[src/rtl/usr_serial_receiver_if.sv]
// Serial-link receive side bundle: bit strobe/data in, parallel word handshake and status out.
interface usr_serial_receiver_if #(
    parameter int WIDTH = 6
);
    logic             SEN;
    logic             SIN;
    logic             DREADY;
    logic [WIDTH-1:0] DOUT;
    logic             DVALID;
    logic             PERR;
    logic             FERR;
    logic             OVR;
    logic             BUSY;

    modport master (
        output SEN, SIN, DREADY,
        input  DOUT, DVALID, PERR, FERR, OVR, BUSY
    );

    modport slave (
        input  SEN, SIN, DREADY,
        output DOUT, DVALID, PERR, FERR, OVR, BUSY
    );
endinterface

[src/rtl/usr_serial_receiver.sv]
// Frame receiver for an MSB-first shift-left serial stream: start detect, deserialise,
// even-parity and stop check, then hands the word to a valid/ready consumer.
module usr_serial_receiver #(
    parameter int WIDTH     = 6,
    parameter bit PARITY_EN = 1'b1
) (
    input  logic                 Clk,
    input  logic                 reset,
    usr_serial_receiver_if.slave rx
);
    localparam int CW = $clog2(WIDTH + 1);

    typedef enum logic [1:0] {IDLE, DATA, PARITY, STOP} state_t;

    state_t           state;
    logic [CW-1:0]    cnt;
    logic [WIDTH-1:0] shreg;
    logic             par_ok;
    logic [WIDTH-1:0] dout;
    logic             dvalid;
    logic             perr;
    logic             ferr;
    logic             ovr;
    logic             busy;

    logic accept;
    logic last_bit;

    assign accept   = dvalid & rx.DREADY;
    assign last_bit = (cnt == CW'(WIDTH - 1));

    assign rx.DOUT   = dout;
    assign rx.DVALID = dvalid;
    assign rx.PERR   = perr;
    assign rx.FERR   = ferr;
    assign rx.OVR    = ovr;
    assign rx.BUSY   = busy;

    always_ff @(posedge Clk or negedge reset) begin
        if (!reset) begin
            state  <= IDLE;
            cnt    <= '0;
            shreg  <= '0;
            par_ok <= 1'b1;
            dout   <= '0;
            dvalid <= 1'b0;
            perr   <= 1'b0;
            ferr   <= 1'b0;
            ovr    <= 1'b0;
            busy   <= 1'b0;
        end else begin
            perr <= 1'b0;
            ferr <= 1'b0;
            // A plain accept drains the word and clears overrun; a delivery on the
            // same edge below overrides both.
            if (accept) begin
                dvalid <= 1'b0;
                ovr    <= 1'b0;
            end
            if (rx.SEN) begin
                case (state)
                    IDLE: begin
                        if (!rx.SIN) begin
                            state <= DATA;
                            cnt   <= '0;
                            busy  <= 1'b1;
                        end
                    end
                    DATA: begin
                        shreg <= {shreg[WIDTH-2:0], rx.SIN};
                        cnt   <= cnt + 1'b1;
                        if (last_bit)
                            state <= PARITY_EN ? PARITY : STOP;
                    end
                    PARITY: begin
                        par_ok <= ~((^shreg) ^ rx.SIN);
                        state  <= STOP;
                    end
                    STOP: begin
                        state <= IDLE;
                        busy  <= 1'b0;
                        // Framing error outranks parity; either one discards the word.
                        if (!rx.SIN) begin
                            ferr <= 1'b1;
                        end else if (PARITY_EN && !par_ok) begin
                            perr <= 1'b1;
                        end else if (!dvalid || rx.DREADY) begin
                            dout   <= shreg;
                            dvalid <= 1'b1;
                            ovr    <= ovr;
                        end else begin
                            ovr <= 1'b1;
                        end
                    end
                    default: state <= IDLE;
                endcase
            end
        end
    end
endmodule

[src/flat_wrapper.sv]
// flat-port wrapper written by rule: the top's interface ports become plain ports
module usr_serial_receiver_flat 
#(
    parameter int WIDTH     = 6,
    parameter bit PARITY_EN = 1'b1
)
  (Clk, reset, rx_SEN, rx_SIN, rx_DREADY, rx_DOUT, rx_DVALID, rx_PERR, rx_FERR, rx_OVR, rx_BUSY);
  usr_serial_receiver_if #(.WIDTH(WIDTH)) rx_i ();
  input  logic Clk;
  input  logic reset;
  input wire logic [$bits(rx_i.SEN)-1:0] rx_SEN;
  input wire logic [$bits(rx_i.SIN)-1:0] rx_SIN;
  input wire logic [$bits(rx_i.DREADY)-1:0] rx_DREADY;
  output wire logic [$bits(rx_i.DOUT)-1:0] rx_DOUT;
  output wire logic [$bits(rx_i.DVALID)-1:0] rx_DVALID;
  output wire logic [$bits(rx_i.PERR)-1:0] rx_PERR;
  output wire logic [$bits(rx_i.FERR)-1:0] rx_FERR;
  output wire logic [$bits(rx_i.OVR)-1:0] rx_OVR;
  output wire logic [$bits(rx_i.BUSY)-1:0] rx_BUSY;
  assign rx_i.SEN = rx_SEN;
  assign rx_i.SIN = rx_SIN;
  assign rx_i.DREADY = rx_DREADY;
  assign rx_DOUT = rx_i.DOUT;
  assign rx_DVALID = rx_i.DVALID;
  assign rx_PERR = rx_i.PERR;
  assign rx_FERR = rx_i.FERR;
  assign rx_OVR = rx_i.OVR;
  assign rx_BUSY = rx_i.BUSY;
  usr_serial_receiver #(.WIDTH(WIDTH), .PARITY_EN(PARITY_EN)) u_core (.Clk(Clk), .reset(reset), .rx(rx_i));
endmodule
[config.mk]
export PLATFORM = asap7
export DESIGN_NAME = usr_serial_receiver_flat
export DESIGN_NICKNAME = d
export VERILOG_FILES = /design/src/rtl/usr_serial_receiver_if.sv /design/src/rtl/usr_serial_receiver.sv /design/src/flat_wrapper.sv
export SDC_FILE = /design/constraint.sdc
export NUM_CORES = 1
export LEC_CHECK = 0
export BUFFER_PORTS_ARGS = -buffer_cell BUFx2_ASAP7_75t_R
export CAP_MARGIN = 20
export CORE_UTILIZATION = 50
export CORNER = BC
export DETAILED_ROUTE_END_ITERATION = 10
export PLACE_DENSITY = 0.72
export SKIP_CTS_REPAIR_TIMING = 1
export SLEW_MARGIN = 20
export SYNTH_ARGS = -nofsm -noshare
export SYNTH_HDL_FRONTEND = slang
export SYNTH_SLANG_ARGS = --single-unit
[constraint.sdc]
# times in ps, capacitances in fF
create_clock -name Clk -period 450 [get_ports Clk]
set_clock_uncertainty 5 [all_clocks]
set_input_delay 22.5 -clock Clk [delete_from_list [all_inputs] [get_ports Clk]]
set_output_delay 22.5 -clock Clk [all_outputs]
set_load 5 [all_outputs]
; After elaboration in Yosys (flattened, before gate mapping)
; Index checks and enable logic that the tools add are counted.
[classes]
mux = 26
bitwise = 3
eq_ne = 7
n_reduce_logical = 12
add_sub_neg = 1
[op_table]
columns = cell, count
row1 = $mux 1, 20
row2 = $reduce_and 3->1, 3
row3 = $pmux 2 s4, 1
row4 = $pmux 3 s2, 1
row5 = $reduce_xor 6->1, 1
row6 = $ne 5x5->1 const B, 1
row7 = $reduce_and 5->1, 1
row8 = $eq 2x2->1 const B, 2
row9 = $mux 2, 2
row10 = $reduce_and 2->1, 2
row11 = $reduce_bool 2->1, 2
row12 = $add 3x1->3 const B, 1
row13 = $eq 3x3->1 const B, 1
row14 = $mux 3, 1
row15 = $eq 2x1->1 const B, 1
row16 = $logic_not 2->1, 1
row17 = $ne 2x1->1 const B, 1
row18 = $ne 2x2->1 const B, 1
row19 = $pmux 1 s2, 1
row20 = $and 1x1->1, 1
row21 = $logic_not 1->1, 1
row22 = $logic_or 1x1->1, 1
row23 = $not 1->1, 1
row24 = $xor 1x1->1, 1
[totals]
register_bits = 23
input_bits = 5

; Depth between registers and ports, before layout
; Gate-level depths: netlist of run 1.
[depth]
word_depth = 7
depth_mapped = 6
depth_no_buf = 4

; Worst setup path before layout of run 1
; Ideal clock, no wire load.
[synth_timing]
kind = reg2reg
startpoint = register u_core.state[1]
endpoint = register u_core.ovr, in the netlist u_core.rx.OVR
path_buffers = 1
required_ps = 430.4
stages_incl_launch_ff = 6
arrival_time_ps = 131.7
synth_period_minus_slack_ps = 151.3
slack_ps = 298.7
path_cell_list = DFFASRHQNx1 > BUFx6f > INVx4 > AND5x2 > AO21x1 > AO21x2
[synth_between]
elab_chain_len = 3
word_cells_on_any_way = 4
cone_classes = eq/ne (2) / mux (2)
[synth_lines]
columns = item, line
row1 = "start, declared", usr_serial_receiver.sv:15  ; state_t state;
row2 = "start signal, assigned", usr_serial_receiver.sv:73  ; state <= PARITY_EN ? PARITY : STOP;
row3 = $eq 2x2->1 *, usr_serial_receiver.sv:61  ; case (state)
row4 = $mux 1, usr_serial_receiver.sv:61
row5 = $mux 1, usr_serial_receiver.sv:60  ; if (rx.SEN) begin
row6 = "end signal, assigned", usr_serial_receiver.sv:90  ; ovr <= ovr;
row7 = "end, declared", usr_serial_receiver.sv:23  ; logic ovr;
; Every way passes the cells marked *; elsewhere a longest branch is shown, timed or not.
; A chain may end at the register's enable or synchronous reset.

; Final worst setup path of run 1
[layout_timing]
startpoint = register u_core.state[0]
endpoint = register u_core.ovr, in the netlist u_core.rx.OVR
; Same word-level chain as after synthesis.

==> metrics.cfg, run 1 <==
[power]
total_leakage_power_nw=10.1
switching_share=0.397
power_mw=0.338
comb_power_share=0.449
power_density_nw_per_um2=16500
vdd_ir_drop_max_mv=7.76
p_sw_mw=0.134
clkPwrFrac=0.102
p_seq_frac=0.450
intPower_mw=0.204

[worst_setup_path]
cp_slowest_cell=DFFASRHQNx1
cpLargestDelayFamily=flip-flops
crit_type=flip-flop to flip-flop
timing.rr.start=u_core.state[0]$_DFFE_PN0P_
crit_path_end_kind=flip-flop
start_kind=flip-flop
cpPeakStageDelay_ps=68
required_ps=470
cp.arrival_ps=194
crit_fanout=10
reg2regPathDepth=4
ff2ff_setup_slack_ps=277
reg2reg_to=u_core.rx.OVR$_DFFE_PN0P_
path_buf_inv=1
crit_chain=INVx2, AND5x2, AO21x1, AO21x2

[finish]
stdcell_count=193
diodes=0
drive_above_1_share=0.285
syn2layout_area_growth_pct=18.6
final_util=0.618
nNetsFinal=157

[clock_tree]
cts.path.max_buffers=2
cts-root-buf=BUFx2
h-tree-depth=1
cts-buffers-inserted=3
cts_tree=done
clk_latency_ps=35
clk_pin_slew_worst_paths_ps=28
cts.sinks=23

[yosys]
yosys-top-cells-area=DFFASRHQNx1, AOI21x1, INVx1
syn_avg_cell_area_um2=0.155
synth-seq-cells=23
synth_cells=111
yosys_warnings=1
synth_ff_type=DFFASRHQNx1
yosysTopAreaCellShare=0.506
ys_top_cells_by_count=DFFASRHQNx1, INVx1, AOI21x1
synth_area_um2=17.2
yosysMostFrequentCell=DFFASRHQNx1
synth_cell_type_count=25
seq_area_frac_synth=0.506
yosysTopAreaCell=DFFASRHQNx1
async_flop_share=1.00

[drt]
wl_per_cell_um=1.25
drc_errors=0
vias=1055
via_per_inst=5.47
drt-initial-drc-count=25
wl_m4_um=17
dr.pass1.iters=2
wl_m2_um=97
wl_m3_um=120
drtAntennaViolNets=0
wl_um=241

[timing]
tightestPinTransition_ps=74.6
slew_headroom=0.767
finalCritPeriodShare=0.385
hold_viol=0
setup_ws_ps=277
setup_tns_ps=0
timing.final.max_slew_violations=0
rsz0062_at_grt=false
fmax_mhz=5770
setup_viol=0
period_needed_ps=173

[placed_design]
hpwl_um=191
io_buffers=15
place_inst=186
gp_congestion=0.461
pre_cts_slack_ps=278

[grt]
grt_max_degree=24
grt-busiest-layer=M2
grt_usage=0.0508
use_m3=0.100
grt.overflow.total=0
grt_pass1_vias=981
use_m2=0.117
grt_pass1_wl_um=400
gr-usage-m4=0.0188

[die]
rows=21
start_util=0.521
coreArea_um2=33.1
ios=16
dieArea_um2=61.9
die_h_um=7.87
die_w_um=7.87

[worst_hold_path]
hp-class=input port to async pin

[status]
outcome=complete, no violations

[job]
cap_violations=0

-- cell type report --
class | count | area, µm²
Fill cell | 191 | 12.6
Clock buffer | 4 | 0.292
Tie cell | 23 | 1.01
Multi-Input combinational cell | 63 | 6.95
Tap cell | 42 | 1.22
Inverter | 20 | 0.933
Timing Repair Buffer | 18 | 1.31
Sequential cell | 23 | 8.72
-- per-stage QoR --
stage	area, µm²	hold WS, ps
floorplan	18.2	-8.29
global placement	19.9	29.6
detailed placement	19.9	30.5
CTS	20.2	-10.2
global route	20.4	1.64
finish	20.4	0.289
-- flip-flops by register name, indices dropped and copies added, names as in the netlist --
name,cells
u_core.cnt,3
u_core.shreg,6
u_core.state,2
u_core.rx.OVR,1
u_core.rx.PERR,1
u_core.par_ok,1
u_core.rx.DVALID,1
u_core.rx.DOUT,6
u_core.rx.BUSY,1
u_core.rx.FERR,1
-- cells by family (layout without fill, tap and decap cells) --
logic type      after synthesis  in the layout  share of synthesized area
compound gates               30             30                      0.187
flops                        23             23                      0.506
simple gates                 27             27                      0.158
buf+inv                      24             42                     0.0880
xor+xnor                      6              6                     0.0584
other cells                   1             23                    0.00254
-- how the worst max path moves through the flow --
stage | from | endpoint | cells past startpoint
global placement | u_core.state[0]$_DFFE_PN0P_ | u_core.rx.OVR$_DFFE_PN0P_ | 4
finish | u_core.state[0]$_DFFE_PN0P_ | u_core.rx.OVR$_DFFE_PN0P_ | 4
global route | u_core.state[0]$_DFFE_PN0P_ | u_core.rx.DOUT[2]$_DFFE_PN0P_ | 4
detailed placement | u_core.state[0]$_DFFE_PN0P_ | u_core.rx.OVR$_DFFE_PN0P_ | 4
floorplan | u_core.state[1]$_DFFE_PN0P_ | u_core.rx.OVR$_DFFE_PN0P_ | 5
CTS | u_core.state[0]$_DFFE_PN0P_ | u_core.rx.OVR$_DFFE_PN0P_ | 4
-- placed cells by master (no fill, tap or decap) --
cell         synthesis  final
AND3x1               6      6
AOI21x1             13     13
INVx2                1      1
OR3x1                4      4
NOR2x1               2      2
AND2x2               5      5
NAND2x2              2      2
INVx4                1      1
XOR2x2               1      1
BUFx2                0     22
NAND2x1              3      3
AND5x2               1      1
OR2x2                2      2
DFFASRHQNx1         23     23
XNOR2x1              3      3
INVx1               18     18
AO21x1               7      7
OAI21x1              3      3
AND5x1               1      1
OA21x2               5      5
AO22x1               1      1
XNOR2x2              2      2
TIEHIx1              1     23
OR4x1                1      1
AO21x2               1      1
-- power by group through the flow --
stage	logic, mW	clock network (mW)	registers, mW
floorplan	0.146	0	0.145
global placement	0.151	0	0.154
detailed placement	0.152	0	0.155
CTS	0.153	0.0349	0.152
global route	0.158	0.0366	0.154
finish	0.152	0.0344	0.152
-- worst reg2reg max path, delay by kind of cell, from the launching register on --
kind                   cells  stage delay (ps)
flip-flops                 1               68
AND/OR/NAND/NOR            1               38
buffers and inverters      1               20
AO/OA/AOI/OAI              2               33
-- routing by layer --
layer / part of all wire / vias to the layer above
M7: 0 / -
M1: - / 408
M3: 0.50 / 34
M6: 0 / 0
M4: 0.071 / 8
M2: 0.40 / 605
M5: 0.025 / 0
No activity file was read; power rests on OpenSTA's default activity.
==> run 2: changes to the inputs <==
PLACE_DENSITY = 0.74   (was 0.72)
clock period = 141 ps   (was 450 ps; I/O delays follow)
==> metrics.cfg, run 2 (synthesis results as in run 1) <==
[status]
outcome=finished with violations
violations=setup timing

[finish]
final_cell_mix=BUFx2, DFFASRHQNx1, TIEHIx1, INVx1, BUFx3
final_common_cell=BUFx2
syn2layout_area_growth_pct=33.2
stdcell_count=218
diodes=0
drive_above_1_share=0.398
final_util=0.694
nNetsFinal=182

[placed_design]
place_inst=201
pre_cts_slack_ps=-16.4
hpwl_um=220
gp_congestion=0.459
io_buffers=15

[timing]
slew_headroom=0.877
rsz0062_at_grt=true
setup_tns_ps=-205
fmax_mhz=6370
finalCritPeriodShare=1.11
setup_ws_ps=-15.9
hold_viol=0
tightestPinTransition_ps=39.3
setup_viol=19
period_needed_ps=157
timing.final.max_slew_violations=0

[grt]
grt_usage=0.0597
grt_max_degree=14
grt_pass1_vias=1027
grt.overflow.total=0
grt_pass1_wl_um=456

[clock_tree]
cts.path.max_buffers=2
clk_pin_slew_worst_paths_ps=29
cts.sinks=23
clk_latency_ps=36
h-tree-depth=1
cts-root-buf=BUFx2
cts_tree=done
cts-buffers-inserted=3

[job]
cap_violations=0

[power]
total_leakage_power_nw=12.4
power_density_nw_per_um2=54100
vdd_ir_drop_max_mv=28.0

[worst_hold_path]
hp-start=rx_SEN
hold_end=u_core.cnt[0]$_DFFE_PN0P_
hp-class=input port to flip-flop
hold_path_depth=5

[die]
die_h_um=7.87
coreArea_um2=33.1
die_w_um=7.87
start_util=0.521
ios=16
rows=21
dieArea_um2=61.9

[worst_setup_path]
cpLargestDelayFamily=flip-flops
ff2ff_setup_slack_ps=-16
crit_type=flip-flop to flip-flop
start_kind=flip-flop
timing.rr.start=u_core.state[1]$_DFFE_PN0P_
cp_slowest_cell=DFFASRHQNx1
reg2regPathDepth=5
crit_chain=BUFx3, NAND2x2, OR2x6, OR3x1, OAI21x1
reg2reg_to=u_core.cnt[1]$_DFFE_PN0P_
cp.arrival_ps=178
cpPeakStageDelay_ps=57
crit_path_end_kind=flip-flop
crit_fanout=5
required_ps=162
path_buf_inv=1
crit_start=u_core.state[1]$_DFFE_PN0P_

[drt]
drtAntennaViolNets=0
via_per_inst=5.25
wl_m2_um=105
wl_m3_um=142
drt-initial-drc-count=21
dr.pass1.iters=2
dr.max_layer_used=M5
vias=1145
drc_errors=0
wl_um=281
wl_m4_um=24
wl_per_cell_um=1.29

==> run 2: cell types whose count changed in the layout (fill, tap and decap cells not counted), sizes merged <==
cell and delta:
BUF +25
==> run 2: report_power, final <==
group	total [mW]	internal (mW)	leakage [nW]	switching, mW
clock network	0.153	0.0771	0.359	0.0755
logic	0.644	0.331	9.27	0.313
registers	0.445	0.370	2.79	0.0753
total	1.24	0.778	12.4	0.464
==> run 2: routing by layer <==
metal / vias to the layer above / track usage
M7: - / 0
M6: 0 / 0
M5: 0 / 0.0245
M4: 9 / 0.0201
M3: 54 / 0.116
M2: 625 / 0.135
M1: 457 / -
==> run 2: worst max-delay path by stage <==
| stage | to | cells after the start |
|---|---|---|
| 2_1_floorplan | u_core.rx.OVR$_DFFE_PN0P_ | 5 |
| 3_3_place_gp | u_core.cnt[1]$_DFFE_PN0P_ | 5 |
| 3_5_place_dp | u_core.cnt[1]$_DFFE_PN0P_ | 5 |
| 4_1_cts | u_core.shreg[2]$_DFFE_PN0P_ | 5 |
| 5_1_grt | u_core.cnt[2]$_DFFE_PN0P_ | 5 |
| 6_report | u_core.cnt[1]$_DFFE_PN0P_ | 5 |
==> run 2: area by class of cell <==
type / instances / area [µm²]
Inverter: 20 / 0.933
Multi-Input combinational cell: 63 / 7.16
Tap cell: 42 / 1.22
Sequential cell: 23 / 8.72
Fill cell: 186 / 10.1
Clock buffer: 4 / 0.452
Tie cell: 23 / 1.01
Timing Repair Buffer: 43 / 3.47
==> run 2: through the flow <==
| stage | hold WS [ps] | power [mW] | cell area, µm² |
|---|---|---|---|
| after global placement | 6.70 | 1.06 | 21.2 |
| after global routing | 2.24 | 1.29 | 23.0 |
| final | 2.54 | 1.24 | 23.0 |
| after CTS | -37.3 | 1.22 | 21.7 |
| after floorplan | -23.7 | 0.929 | 18.2 |
| after detailed placement | 6.50 | 1.07 | 21.2 |
==> run 2: worst reg2reg max path, stage delays in order (launching register included) <==
cell and delay (ps):
DFFASRHQNx1 57, BUFx3 21, NAND2x2 11, OR2x6 23, OR3x1 24, OAI21x1 7
==> run 3: changes to the inputs <==
CELL_PAD_IN_SITES_DETAIL_PLACEMENT = 1   (was default)
CELL_PAD_IN_SITES_GLOBAL_PLACEMENT = 1   (was default)
CORE_UTILIZATION = 38   (was 50)
PLACE_DENSITY = default   (was 0.74)
PLACE_DENSITY_LB_ADDON = 0.1   (was default)
==> metrics.cfg, run 3 (synthesis results as in run 1) <==
[status]
outcome=finished with violations
violations=hold timing, setup timing

[worst_setup_path]
ff2ff_setup_slack_ps=-13
crit_type=flip-flop to flip-flop
path_buf_inv=1
required_ps=160
cpLargestDelayFamily=simple AND/OR/NAND/NOR gates
crit_fanout=5
start_kind=flip-flop
cp.arrival_ps=174
reg2reg_to=u_core.cnt[1]$_DFFE_PN0P_
crit_chain=BUFx3, NAND2x2, OR2x6, OR3x1, OAI21x1
crit_path_end_kind=flip-flop
reg2regPathDepth=5
cp_slowest_cell=DFFASRHQNx1
cpPeakStageDelay_ps=54
timing.rr.start=u_core.state[1]$_DFFE_PN0P_

[drt]
dr.max_layer_used=M5
drc_errors=0
dr.pass1.iters=2
drt-initial-drc-count=25
via_per_inst=5.22
wl_per_cell_um=1.41
wl_um=311
vias=1149
wl_m2_um=127
drtAntennaViolNets=0
wl_m4_um=15
wl_m3_um=158

[timing]
setup_tns_ps=-158
slew_headroom=0.761
setup_ws_ps=-13.4
fmax_mhz=6480
period_needed_ps=154
setup_viol=19
hold_viol=1
finalCritPeriodShare=1.09
tightestPinTransition_ps=76.5
rsz0062_at_grt=true
timing.final.max_slew_violations=0
hold-worst-slack_ps=-0.140

[finish]
seq_area_um2=8.72
syn2layout_area_growth_pct=31.3
final_common_cell=BUFx2
fillerInstances=310
stdcell_count=220
final_cell_mix=BUFx2, DFFASRHQNx1, TIEHIx1, INVx1, BUFx3
nNetsFinal=178
final_util=0.522
drive_above_1_share=0.378
diodes=0
multi_input_area_um2=7.22

[power]
switching_share=0.387
vdd_ir_drop_max_mv=8.50
total_leakage_power_nw=11.9
p_seq_frac=0.372
comb_power_share=0.535
intPower_mw=0.734
power_mw=1.20
p_sw_mw=0.463
clkPwrFrac=0.093
power_density_nw_per_um2=52900

[clock_tree]
cts-root-buf=BUFx2
clk_latency_ps=35
cts.sinks=23
cts-buffers-inserted=3
cts.path.max_buffers=2
cts_tree=done
h-tree-depth=1
clk_pin_slew_worst_paths_ps=28

[grt]
grt_pass1_wl_um=482
grt_max_degree=24
grt.overflow.total=0
grt_usage=0.0496
grt_pass1_vias=1067

[die]
dieArea_um2=76.3
die_w_um=8.73
start_util=0.397
ios=16
die_h_um=8.73
rows=24
coreArea_um2=43.4

[placed_design]
place_inst=205
hpwl_um=226
io_buffers=15
gp_congestion=0.500

[job]
cap_violations=0

[worst_hold_path]
hold_end=u_core.rx.FERR$_DFF_PN0_
hold_path_depth=4
hp-class=input port to flip-flop
hp-start=rx_SEN

## run 3: power by group through the flow
| stage | registers [mW] | clock network (mW) | logic [mW] |
|---|---|---|---|
| after CTS | 0.445 | 0.114 | 0.610 |
| after detailed placement | 0.454 | 0 | 0.609 |
| after global routing | 0.451 | 0.120 | 0.670 |
| final | 0.445 | 0.112 | 0.640 |
| after floorplan | 0.461 | 0 | 0.468 |
| after global placement | 0.451 | 0 | 0.602 |
## run 3: layer usage
layer / track usage / up-vias
M7: 0 / -
M6: 0 / 0
M5: 0.0224 / 0
M4: 0.0118 / 10
M3: 0.0983 / 46
M2: 0.109 / 638
M1: - / 455
## run 3: worst reg2reg max path, stage by stage, from the launching register on
cell	delay, ps
DFFASRHQNx1	54
BUFx3	20
NAND2x2	11
OR2x6	23
OR3x1	24
OAI21x1	7
## run 3: through the flow
step	setup WS (ps)	instance area, µm²
2_1_floorplan	-10.3	18.2
3_3_place_gp	-10.2	21.2
3_5_place_dp	-11.2	21.2
4_1_cts	-15.2	21.5
5_1_grt	-17.1	22.6
6_report	-13.4	22.6
## run 3: area by class of cell
cell class                 count  share of cell area
multi-input combinational     64               0.319
inverter                      20              0.0419
clock buffer                   4              0.0129
sequential                    23               0.385
tap                           48              0.0619
timing repair buffer          38               0.135
tie                           23              0.0445
## run 3: how the worst max path moves through the flow
| stage | from | to | slack, ps | depth (start not counted) |
|---|---|---|---|---|
| 2_1_floorplan | u_core.state[1]$_DFFE_PN0P_ | u_core.rx.OVR$_DFFE_PN0P_ | -10 | 5 |
| 3_3_place_gp | u_core.state[1]$_DFFE_PN0P_ | u_core.cnt[1]$_DFFE_PN0P_ | -10 | 5 |
| 3_5_place_dp | u_core.state[1]$_DFFE_PN0P_ | u_core.cnt[1]$_DFFE_PN0P_ | -11 | 5 |
| 4_1_cts | u_core.state[1]$_DFFE_PN0P_ | u_core.shreg[2]$_DFFE_PN0P_ | -15 | 5 |
| 5_1_grt | u_core.state[1]$_DFFE_PN0P_ | u_core.cnt[1]$_DFFE_PN0P_ | -17 | 5 |
| 6_report | u_core.state[1]$_DFFE_PN0P_ | u_core.cnt[1]$_DFFE_PN0P_ | -13 | 5 |
